## src/rtl/link_rx_pkg.sv

```systemverilog
// Shared game package: link receiver state encoding and throw power width.
package link_rx_pkg;

    localparam int POWER_W = 5;

    typedef enum logic [1:0] {
        IDLE = 2'd0,
        QUAL = 2'd1,
        DONE = 2'd2
    } rx_state_t;

endpackage

```

## src/rtl/link_filter.sv

```systemverilog
// Two-flop synchronizer followed by a stability filter.
// The output follows the synchronized input only after it has held one new
// value for STABLE_CYCLES consecutive cycles; any change restarts the count.
module link_filter #(
    parameter int WIDTH         = 1,
    parameter int STABLE_CYCLES = 16
) (
    input  logic             clk,
    input  logic             rst_n,
    input  logic [WIDTH-1:0] din,
    output logic [WIDTH-1:0] dout
);

    localparam int             CW       = $clog2(STABLE_CYCLES + 1);
    localparam logic [CW-1:0]  CNT_LAST = CW'(STABLE_CYCLES - 1);

    logic [WIDTH-1:0] sync1;
    logic [WIDTH-1:0] sync2;
    logic [WIDTH-1:0] held;
    logic [CW-1:0]    cnt;

    // Synchronize, then count how long a new value has held before accepting it
    always_ff @(posedge clk or negedge rst_n) begin
        if (!rst_n) begin
            sync1 <= '0;
            sync2 <= '0;
            held  <= '0;
            cnt   <= '0;
            dout  <= '0;
        end else begin
            sync1 <= din;
            sync2 <= sync1;
            held  <= sync2;
            if (sync2 == dout) begin
                cnt <= '0;
            end else if (sync2 != held) begin
                cnt <= CW'(1);
            end else if (cnt >= CNT_LAST) begin
                dout <= sync2;
                cnt  <= '0;
            end else begin
                cnt <= cnt + 1'b1;
            end
        end
    end

endmodule

```

## src/rtl/link_rx.sv

```systemverilog
// Remote board link receiver: filters the two ready lines and qualifies
// throw requests (flag + power) before issuing a single throw_valid pulse.
module link_rx
    import link_rx_pkg::*;
#(
    parameter int STABLE_CYCLES = 16,
    parameter int QUAL_TIMEOUT  = 1024
) (
    input  logic               clk,
    input  logic               rst_n,
    input  logic               in_player1_ready,
    input  logic               in_player2_ready,
    input  logic [POWER_W-1:0] in_power,
    input  logic               in_throw_flag,
    output logic               player1_ready,
    output logic               player2_ready,
    output logic               throw_valid,
    output logic [POWER_W-1:0] throw_power,
    output logic               link_error
);

    localparam int             SCW        = $clog2(STABLE_CYCLES + 1);
    localparam int             TCW        = $clog2(QUAL_TIMEOUT + 1);
    // The rising-edge cycle and the QUAL entry cycle already saw the flag high,
    // so QUAL only needs STABLE_CYCLES-2 further stable cycles.
    localparam logic [SCW-1:0] QUAL_LAST  = SCW'(STABLE_CYCLES - 2);
    localparam logic [SCW-1:0] DONE_LAST  = SCW'(STABLE_CYCLES - 1);
    localparam logic [TCW-1:0] TIMER_LAST = TCW'(QUAL_TIMEOUT - 1);

    logic               flag_s1;
    logic               flag_s;
    logic [POWER_W-1:0] power_s1;
    logic [POWER_W-1:0] power_s;
    logic [1:0]         settle;
    logic               armed;
    rx_state_t          state;
    logic [SCW-1:0]     cnt;
    logic [TCW-1:0]     timer;
    logic [POWER_W-1:0] power_lat;

    link_filter #(
        .WIDTH         (1),
        .STABLE_CYCLES (STABLE_CYCLES)
    ) u_player1_filter (
        .clk   (clk),
        .rst_n (rst_n),
        .din   (in_player1_ready),
        .dout  (player1_ready)
    );

    link_filter #(
        .WIDTH         (1),
        .STABLE_CYCLES (STABLE_CYCLES)
    ) u_player2_filter (
        .clk   (clk),
        .rst_n (rst_n),
        .din   (in_player2_ready),
        .dout  (player2_ready)
    );

    // Two-flop synchronizers for the throw flag and power bus
    always_ff @(posedge clk or negedge rst_n) begin
        if (!rst_n) begin
            flag_s1  <= 1'b0;
            flag_s   <= 1'b0;
            power_s1 <= '0;
            power_s  <= '0;
        end else begin
            flag_s1  <= in_throw_flag;
            flag_s   <= flag_s1;
            power_s1 <= in_power;
            power_s  <= power_s1;
        end
    end

    // Throw qualification FSM; armed means the flag has been seen low since
    // the synchronizer settled, so a flag already high after reset is ignored
    always_ff @(posedge clk or negedge rst_n) begin
        if (!rst_n) begin
            settle      <= 2'b00;
            armed       <= 1'b0;
            state       <= IDLE;
            cnt         <= '0;
            timer       <= '0;
            power_lat   <= '0;
            throw_valid <= 1'b0;
            throw_power <= '0;
            link_error  <= 1'b0;
        end else begin
            settle      <= {settle[0], 1'b1};
            throw_valid <= 1'b0;

            if (state == IDLE && armed && flag_s) begin
                armed <= 1'b0;
            end else if (settle[1] && !flag_s) begin
                armed <= 1'b1;
            end

            case (state)
                IDLE: begin
                    cnt   <= '0;
                    timer <= '0;
                    if (armed && flag_s) begin
                        state     <= QUAL;
                        power_lat <= power_s;
                    end
                end
                QUAL: begin
                    if (!flag_s) begin
                        state <= IDLE;
                    end else if (timer >= TIMER_LAST) begin
                        link_error <= 1'b1;
                        state      <= IDLE;
                    end else begin
                        timer <= timer + 1'b1;
                        if (power_s != power_lat) begin
                            power_lat <= power_s;
                            cnt       <= '0;
                        end else if (cnt >= QUAL_LAST) begin
                            state       <= DONE;
                            throw_power <= power_lat;
                            throw_valid <= 1'b1;
                            cnt         <= '0;
                        end else begin
                            cnt <= cnt + 1'b1;
                        end
                    end
                end
                DONE: begin
                    if (flag_s) begin
                        cnt <= '0;
                    end else if (cnt >= DONE_LAST) begin
                        state <= IDLE;
                        cnt   <= '0;
                    end else begin
                        cnt <= cnt + 1'b1;
                    end
                end
                default: begin
                    state <= IDLE;
                end
            endcase
        end
    end

endmodule

```

## config.mk

```make
export PLATFORM = ihp-sg13g2
export DESIGN_NAME = link_rx
export DESIGN_NICKNAME = d
export VERILOG_FILES = /design/src/rtl/link_rx_pkg.sv /design/src/rtl/link_filter.sv /design/src/rtl/link_rx.sv
export SDC_FILE = /design/constraint.sdc
export NUM_CORES = 1
export LEC_CHECK = 0
export ABC_CLOCK_PERIOD_IN_PS = 1450
export BUFFER_PORTS_ARGS = -buffer_cell sg13g2_buf_2
export CAP_MARGIN = 0
export CORE_MARGIN = 18
export CORE_UTILIZATION = 45
export DETAILED_ROUTE_END_ITERATION = 12
export PLACE_DENSITY = 0.67
export SETUP_SLACK_MARGIN = 0.02
export SYNTH_ARGS = -nofsm -noshare
export SYNTH_HDL_FRONTEND = slang
export SYNTH_SLANG_ARGS = --single-unit
export TNS_END_PERCENT = 1
```

## constraint.sdc

```tcl
create_clock -name clk -period 1.45 [get_ports clk]
set_clock_uncertainty 0.15 [all_clocks]
set_input_delay 0.2175 -clock clk [delete_from_list [all_inputs] [get_ports clk]]
set_output_delay 0.2175 -clock clk [all_outputs]
set_load 0.01 [all_outputs]
```

**After elaboration in Yosys (flattened, before gate mapping)**

Index checks and enable logic that the tools add are counted.

- Register bits: 63
- Input bits: 10
- Output and inout port bits: 9
- Word-level logic and storage cells: 106

- $add $sub $neg: 4
- $lt $le $gt $ge: 5
- Equal/unequal tests: 15
- Mux-type cells: 36
- Bitwise logic cells: 6
- Reduce and logical (&&, ||, !) cells: 17

Operator list:

| operator | number |
|---|---|
| $mux W5 | 16 |
| $mux W11 | 2 |
| $pmux W11 S2 | 1 |
| $ge A5 B4 Y1 const B | 4 |
| $add A5 B1 Y5 const B | 3 |
| $pmux W5 S3 | 1 |
| $reduce_and A3 Y1 | 5 |
| $reduce_and A5 Y1 | 3 |
| $mux W2 | 7 |
| $add A11 B1 Y11 const B | 1 |
| $ge A11 B10 Y1 const B | 1 |
| $ne A2 B2 Y1 const B | 5 |
| $pmux W5 S2 | 1 |
| $ne A4 B4 Y1 const B | 2 |
| $mux W1 | 7 |
| $not A1 Y1 | 6 |
| $pmux W2 S3 | 1 |
| $ne A5 B5 Y1 | 1 |
| $logic_and A1 B1 Y1 | 4 |
| $reduce_bool A2 Y1 | 2 |
| $reduce_bool A3 Y1 | 1 |
| $eq A1 B1 Y1 | 2 |
| $eq A2 B1 Y1 const B | 1 |
| $eq A2 B2 Y1 const B | 1 |
| 4 further kinds | 5 |

**Depth between registers and ports, before layout**

Gate-level depths: netlist of the first run.

- Word-level depth: 6
- Gate-level depth with buffers: 7
- Depth with buffers taken out: 5

**Hierarchy**

A second synthesis of the first run with hierarchy kept.

- Cell total of the unflattened synthesis: 215
- Area, all modules: 4559.5 um^2

By module, submodules not included:

| module | instances | cells each | area each (um^2) | seq. area each (um^2) |
|---|---|---|---|---|
| link_rx | 1 | 159 | 3365.6 | 2155.5 |
| link_filter | 2 | 28 | 596.9 | 391.9 |

**Worst setup path before layout of the first run**

No wires, ideal clock.

- Kind: register to register
- From: register timer[0]
- To: register power_lat[0]
- Setup time: 0.122 ns
- Arrival time: 1.048 ns
- Required time: 1.178 ns
- Path slack: 0.130 ns
- Cell stages (with the launch flop): 8
- Buffers on the path: 2
- Period minus slack after synthesis: 1.320 ns
- Cell sequence: dfrbpq_1 -> nand4_1 -> buf_4 -> nor3_2 -> o21ai_1 -> nand3b_1 -> buf_2 -> mux2_1

- Word-level cells in the longest chain between the ends: 3

RTL lines:

| what | line | RTL |
|---|---|---|
| start: declaration | link_rx.sv:38 | `logic [TCW-1:0] timer;` |
| start signal: assignment | link_rx.sv:115 | `timer <= timer + 1'b1;` |
| $ge A11 B10 Y1 | link_rx.sv:111 | `end else if (timer >= TIMER_LAST) begin` |
| $ne A2 B2 Y1 (no source line) | - |  |
| $reduce_and A5 Y1 (no source line) | - |  |
| end signal: assignment | link_rx.sv:105 | `power_lat <= power_s;` |
| end signal: assignment | link_rx.sv:117 | `power_lat <= power_s;` |
| end: declaration | link_rx.sv:39 | `logic [POWER_W-1:0] power_lat;` |

No other way between the ends.
A chain may end at the register's enable or synchronous reset.

**Worst setup path after layout of the first run**

- From: register timer[1]
- To: register cnt[2]

- Word-level cells in the longest chain between the ends: 3

RTL lines:

| what | line | RTL |
|---|---|---|
| $ge A11 B10 Y1 | link_rx.sv:111 |  |
| $ne A2 B2 Y1 (no source line) | - |  |
| $reduce_and A3 Y1 (no source line) | - |  |
| end signal: assignment | link_rx.sv:125 | `cnt <= cnt + 1'b1;` |
| end signal: assignment | link_rx.sv:136 | `cnt <= cnt + 1'b1;` |
| end: declaration | link_rx.sv:37 | `logic [SCW-1:0] cnt;` |

No other way between the ends.

==> impl_metrics.py, run 1 <==
metrics = {
    "status": {
        "status": "finished, violations left",
        "violations": "fanout limit",
    },
    "final_layout": {
        "num-fill-cells": 520,
        "drive_gt1_frac": 0.154,
        "n_antenna_cell": 0,
        "nNetsFinal": 313,
        "syn2layout_area_growth_pct": 19.2,
        "seqCellArea_mm2": 0.00294,
        "multiInputGateArea_mm2": 0.00171,
    },
    "power_and_ir_drop": {
        "pwr-share-seq": 0.616,
        "vdd_drop_max_uv": 5650,
        "sw_frac_of_total": 0.154,
        "p_switching_mw": 0.589,
        "clock_power_share": 0.336,
        "p_total_mw": 3.83,
        "p_int_mw": 3.24,
        "pwr-share-comb": 0.047,
        "p_leak_nw": 312,
        "power_density_mw_per_mm2": 678,
    },
    "drt": {
        "wl_per_cell_um": 22.4,
        "num_vias": 1819,
        "postRouteWirelength_mm": 6.83,
        "drc": 0,
        "first_pass_iters": 4,
        "vias_per_cell": 5.96,
        "drt_iter0_drc": 74,
        "ant_nets": 0,
    },
    "sta": {
        "min_period_ns": 1.35,
        "finalSetupTns_ns": 0,
        "finalSetupViolCount": 0,
        "rsz0062_at_grt": "true",
        "max_slew_margin": 0.871,
        "tightest_slew_ns": 0.323,
        "drv_fanout": 1,
        "hold_violations": 0,
        "finalCritPeriodShare": 0.933,
        "max_freq_mhz": 740,
        "maxSlewViolCount": 0,
    },
    "clocking": {
        "h-tree-depth": 4,
        "clockBufferDepth": 2,
        "cts.reportedPaths.clkPinSlew_ns": 0.03,
        "cts.sinks": 60,
        "root_buffer": "buf_4",
        "clock_latency_ns": 0.32,
        "cts_tree": "done",
        "numCtsBuffers": 17,
    },
    "yosys": {
        "yosysSeqAreaShare": 0.620,
        "ys.warnings.count": 1,
        "synth_area_mm2": 0.00474,
        "yosysTopAreaCellShare": 0.620,
        "ys_top_cells_by_area": "dfrbpq_1 62%, mux2_1 6.1%, nor2_1 3.2%, xor2_1 2.8%, nand2_1 2.6%",
        "synthesis.nets": 243,
        "postSynthAreaPerCell_um2": 20.3,
        "yosysTopAreaCell": "dfrbpq_1",
        "netlist_instances": 233,
        "ys_ff_latch": 60,
        "synth_most_common_cell": "dfrbpq_1",
        "synth_commonest_cells": "60 x dfrbpq_1, 21 x nor2_1, 17 x nand2_1",
        "synth_top_flop_cell": "dfrbpq_1",
        "yosysUniqueCellTypes": 29,
    },
    "critical_path": {
        "cp-start-kind": "register",
        "crit_type": "register to register",
        "required_ns": 1.50,
        "cp.arrival_ns": 1.41,
        "end_kind": "register",
        "crit_path_max_fanout": 5,
    },
    "placement": {
        "hpwl_mm": 4.81,
        "routabilityCongestion": 0.460,
        "portBuffers": 18,
    },
    "die": {
        "num_rows": 26,
        "io-pin-count": 19,
        "die_h_um": 139,
        "nWellTaps": 0,
        "fp.dieW_um": 139,
        "start_util": 0.472,
        "core_mm2": 0.0100,
        "die_area_mm2": 0.0192,
    },
    "global_routing": {
        "grt_pass1_vias": 1948,
        "grt_pass1_wl_mm": 11.6,
        "grt_usage": 0.0533,
        "grt_max_degree": 17,
        "gr-total-overflow": 0,
        "antenna_found_initial": 0,
    },
    "run": {
        "maxCapViolCount": 0,
    },
    "worst_hold_path": {
        "hold_path_class": "register to register",
    },
}
-- placed cells by master (no fill, tap or decap), types with 5 or more instances in the layout --
master         netlist  layout
dfrbpq_1            60      60
buf_2                2      24
buf_1                3      24
nor2_1              21      21
nand2_1             17      17
mux2_1              16      16
buf_8                0      16
o21ai_1             13      13
inv_1                8      12
nand3_1             11      11
xor2_1               9       9
dlygate4sd3_1        0       9
a21oi_1              8       8
xnor2_1              7       7
nand2b_1             7       7
nand4_1              6       6
nand3b_1             5       5
nor3_1               6       5
nor4_1               5       5
-- repair_timing --
item                                    CTS  global route
gates resized for setup                   0             4
endpoints found under the setup margin    0            16
hold endpoints to repair                  9             0
setup buffers                             0             3
hold buffers                              9             0
-- sequential cells by signal, indices dropped and copies added, names as in the netlist --
signal / flops
u_player2_filter.sync1: 1
flag_s1: 1
u_player1_filter.cnt: 4
u_player2_filter.sync2: 1
link_error: 1
u_player1_filter.dout: 1
u_player2_filter.held: 1
u_player1_filter.held: 1
u_player1_filter.sync1: 1
power_s1: 5
timer: 11
power_lat: 5
flag_s: 1
armed: 1
settle: 2
u_player1_filter.sync2: 1
state: 2
cnt: 4
u_player2_filter.dout: 1
throw_valid: 1
throw_power: 5
power_s: 5
u_player2_filter.cnt: 4
-- area by class of cell --
type | instances | area share
Sequential cell | 60 | 0.520
Multi-Input combinational cell | 158 | 0.302
Timing Repair Buffer | 57 | 0.0954
Clock buffer | 17 | 0.0694
Inverter | 8 | 0.00771
Clock inverter | 4 | 0.00385
Tie cell | 1 | 0.00128
-- routing by layer --
metal | up-vias | track usage | wire length [um]
Metal1 | 996 | - | -
Metal5 | - | 0 | 0
Metal2 | 815 | 0.132 | 3820
Metal4 | 0 | 0 | 41
Metal3 | 8 | 0.0865 | 2970
-- critical path: stages, from the launching register on --
cell and delay, ns:
dfrbpq_1 0.23, nand4_1 0.12, buf_2 0.11, or3_2 0.22
a22oi_1 0.14, or2_1 0.11, and4_1 0.15
-- worst paths after layout --
kind / start / end / slack, ns / depth (start not counted)
max: timer[1] / cnt[2] / 0.1 / 6
min: u_player2_filter.sync1 / u_player2_filter.sync2 / 0.04 / 0
max reg2reg: timer[1] / cnt[2] / 0.1 / 6
min reg2reg: u_player2_filter.sync1 / u_player2_filter.sync2 / 0.04 / 0
max in group asynchronous: rst_n / throw_power[1] / 0.42 / 4
min in group asynchronous: rst_n / flag_s1 / 0.32 / 2
-- power groups by stage --
stage | clock network, mW | logic (mW) | registers [mW]
5_1_grt | 1.39 | 0.202 | 2.37
6_report | 1.29 | 0.181 | 2.36
3_5_place_dp | 0 | 0.159 | 2.38
3_3_place_gp | 0 | 0.157 | 2.38
4_1_cts | 1.32 | 0.175 | 2.36
2_1_floorplan | 0 | 0.101 | 2.37
-- cells by family (layout without fill, tap and decap cells) --
| group | after synthesis | count (layout) | share of synthesized area |
|---|---|---|---|
| simple gates | 97 | 97 | 0.187 |
| flops | 60 | 60 | 0.620 |
| xor+xnor | 16 | 16 | 0.0490 |
| compound gates | 29 | 29 | 0.0601 |
| buf+inv | 14 | 86 | 0.0207 |
| mux | 16 | 16 | 0.0613 |
| other cells | 1 | 1 | 0.00153 |
-- through the flow --
stage,std cells,cell area (um2),hold slack [ns],setup WS (ns),utilization
after CTS,302,5610,0.0430,0.0381,0.559
after global routing,305,5650,0.0484,0.00756,0.562
after detailed placement,272,5050,0.0342,0.0505,0.503
after floorplan,233,4740,0.0336,0.130,-
final,305,5650,0.0428,0.0978,0.562
after global placement,272,5050,0.0338,0.0491,0.503
Power figures use the tool's default switching activity.
==> inputs of run 2 (changes only) <==
--- a/config.mk
+++ b/config.mk
@@ -5,6 +5,7 @@
 export SDC_FILE = /design/constraint.sdc
 export NUM_CORES = 1
 export LEC_CHECK = 0
+export ABC_AREA = 1
 export ABC_CLOCK_PERIOD_IN_PS = 1450
 export BUFFER_PORTS_ARGS = -buffer_cell sg13g2_buf_2
 export CAP_MARGIN = 0
==> run 2 against run 1 <==
The flow still finishes with violations (fanout limit). Non-clock buffer count decreased by 5. First-iteration DRC count grew 23%. Total power increased by 10%. Via count shrank 4.0%. Wire length is 16% lower. Largest cell class unchanged. Clock-buffer cell count unchanged.
==> impl_metrics.py, run 2 <==
metrics = {
    "status": {
        "status": "finished, violations left",
        "violations": "fanout limit",
    },
    "power_and_ir_drop": {
        "p_switching_mw": 0.773,
        "clock_power_share": 0.301,
        "pwr-share-comb": 0.108,
        "p_int_mw": 3.46,
        "pwr-share-seq": 0.590,
        "power_density_mw_per_mm2": 768,
        "p_leak_nw": 300,
        "sw_frac_of_total": 0.183,
        "vdd_drop_max_uv": 6640,
    },
    "die": {
        "fp.dieW_um": 137,
        "core_mm2": 0.00986,
        "die_h_um": 137,
        "io-pin-count": 19,
        "num_rows": 26,
        "start_util": 0.464,
        "nWellTaps": 0,
        "die_area_mm2": 0.0187,
    },
    "critical_path": {
        "cp.arrival_ns": 1.49,
        "crit_path_max_fanout": 7,
        "required_ns": 1.51,
        "end_kind": "register",
        "crit_path_start": "timer[0]",
        "reg2reg_depth": 9,
        "cp-start-kind": "register",
        "crit_type": "register to register",
        "r2r_start": "timer[0]",
    },
    "clocking": {
        "cts.reportedPaths.clkPinSlew_ns": 0.03,
        "numCtsBuffers": 17,
        "clockBufferDepth": 2,
        "root_buffer": "buf_4",
        "cts.sinks": 60,
        "cts_tree": "done",
        "h-tree-depth": 4,
        "clock_latency_ns": 0.33,
    },
    "worst_hold_path": {
        "min_from": "power_s1[2]",
        "hold_path_class": "register to register",
        "holdPathStages": 0,
    },
    "yosys": {
        "yosysTopAreaCell": "dfrbpq_1",
        "netlist_instances": 256,
        "synthesis.nets": 266,
        "ys.warnings.count": 1,
        "yosysSeqAreaShare": 0.643,
        "yosysTopAreaCellShare": 0.643,
        "yosysUniqueCellTypes": 27,
        "synth_top_flop_cell": "dfrbpq_1",
        "synth_area_mm2": 0.00457,
        "ys_ff_latch": 60,
        "ys_top_cells_by_area": "dfrbpq_1 64%, nand2_1 7.0%, inv_1 4.9%, nor2_1 4.0%, a21oi_1 3.0%",
        "synth_commonest_cells": "60 x dfrbpq_1, 44 x nand2_1, 41 x inv_1",
        "synth_most_common_cell": "dfrbpq_1",
        "postSynthAreaPerCell_um2": 17.9,
    },
    "sta": {
        "max_freq_mhz": 695,
        "hold_ws_ns": 0.0424,
        "finalSetupTns_ns": 0,
        "finalSetupViolCount": 0,
        "rsz0062_at_grt": "true",
        "maxSlewViolCount": 0,
        "finalCritPeriodShare": 0.992,
        "tightest_slew_ns": 0.221,
        "drv_fanout": 1,
        "max_slew_margin": 0.912,
        "hold_violations": 0,
        "min_period_ns": 1.44,
    },
    "drt": {
        "postRouteWirelength_mm": 5.76,
        "maxUsedRoutingLayer": "Metal4",
        "num_vias": 1747,
        "wl_metal4_um": 52,
        "metal3WireLength_mm": 2.60,
        "wl_per_cell_um": 17.6,
        "drc": 0,
        "wl_metal2_mm": 3.11,
        "ant_nets": 0,
        "vias_per_cell": 5.34,
        "first_pass_iters": 4,
        "drt_iter0_drc": 91,
    },
    "global_routing": {
        "grt_max_degree": 17,
        "antenna_found_initial": 0,
        "grt_pass1_vias": 1842,
        "gr-total-overflow": 0,
        "grt_pass1_wl_mm": 10.0,
        "grt_usage": 0.0496,
    },
    "placement": {
        "portBuffers": 18,
        "dp_cells": 295,
        "routabilityCongestion": 0.471,
        "hpwl_mm": 4.29,
    },
    "final_layout": {
        "syn2layout_area_growth_pct": 20.5,
        "layout_commonest_cell": "dfrbpq_1",
        "nNetsFinal": 335,
        "drive_gt1_frac": 0.168,
        "top_register": "timer",
        "layout_common_cells": "59 x dfrbpq_1, 45 x inv_1, 44 x nand2_1",
        "fin_cells": 327,
        "largest_reg_flops": 11,
        "n_antenna_cell": 0,
        "num-fill-cells": 555,
    },
    "run": {
        "maxCapViolCount": 0,
    },
}
run 2: cell types whose count changed after synthesis, moves of 5 or more:
cell	previous run	this run
a21oi_1	8	15
xnor2_1	7	2
nand2b_1	7	1
nand2_1	17	44
mux2_1	16	2
inv_1	8	41
nand2_2	0	5
run 2: per-stage QoR:
stage / area [um2] / utilization / power, mW / setup WS [ns]
after floorplan: 4570 / - / 2.81 / 0.123
after global placement: 4920 / 0.499 / 2.93 / 0.0126
after detailed placement: 4920 / 0.499 / 2.94 / 0.00366
after CTS: 5490 / 0.557 / 4.25 / 0.0366
after global routing: 5510 / 0.559 / 4.40 / -0.117
final: 5510 / 0.559 / 4.23 / 0.0121
run 2: final timing paths:
kind / end / slack [ns]
setup / recovery: timer[2] / 0.01
hold / removal: power_s[2] / 0.04
setup reg to reg: timer[2] / 0.01
hold reg to reg: power_s[2] / 0.04
max in group asynchronous: u_player1_filter.dout / 0.42
min in group asynchronous: u_player2_filter.cnt[2] / 0.34
run 2: timing repair:
item                                    in CTS  in global routing
endpoints found under the hold margin       10                  0
gates resized for setup                      0                  3
endpoints found under the setup margin       4                 26
cloned                                       0                  0
hold buffers                                 9                  0
setup buffers                                2                  0
run 2: final cells by class:
cell class | count | area, um2 | share of cell area
Clock buffer | 17 | 392 | 0.0711
Clock inverter | 4 | 21.8 | 0.00395
Inverter | 42 | 234 | 0.0425
Multi-Input combinational cell | 151 | 1360 | 0.247
Sequential cell | 60 | 2940 | 0.534
Tie cell | 1 | 7.26 | 0.00132
Timing Repair Buffer | 52 | 550 | 0.0998
run 2: critical path, stage by stage, from the launching register on:
cell and delay [ns]:
dfrbpq_1 0.18, nand3_1 0.13, nor3_2 0.10, nand4_1 0.18, nor3_2 0.14, nor2_2 0.06, nand2_2 0.04, nand2_2 0.11
o21ai_1 0.10, nor2b_1 0.13
run 2: kinds of logic (layout without fill, tap and decap cells):
logic type      count (synthesis)  in the layout  synth area share
simple gates                  113            113             0.206
flops                          60             60             0.643
buf+inv                        44            115            0.0595
compound gates                 29             29            0.0595
xor+xnor                        7              7            0.0222
mux                             2              2           0.00794
other cells                     1              1           0.00159
run 2: per-layer routing:
layer,vias to the layer above,global-route usage
Metal5,-,0
Metal4,0,0
Metal3,12,0.0814
Metal2,734,0.122
Metal1,1001,-
run 2: power groups by stage:
stage	registers, mW	logic [mW]	clock network, mW
2_1_floorplan	2.50	0.305	0
3_3_place_gp	2.52	0.418	0
3_5_place_dp	2.52	0.426	0
4_1_cts	2.50	0.445	1.30
5_1_grt	2.51	0.518	1.38
6_report	2.50	0.458	1.27
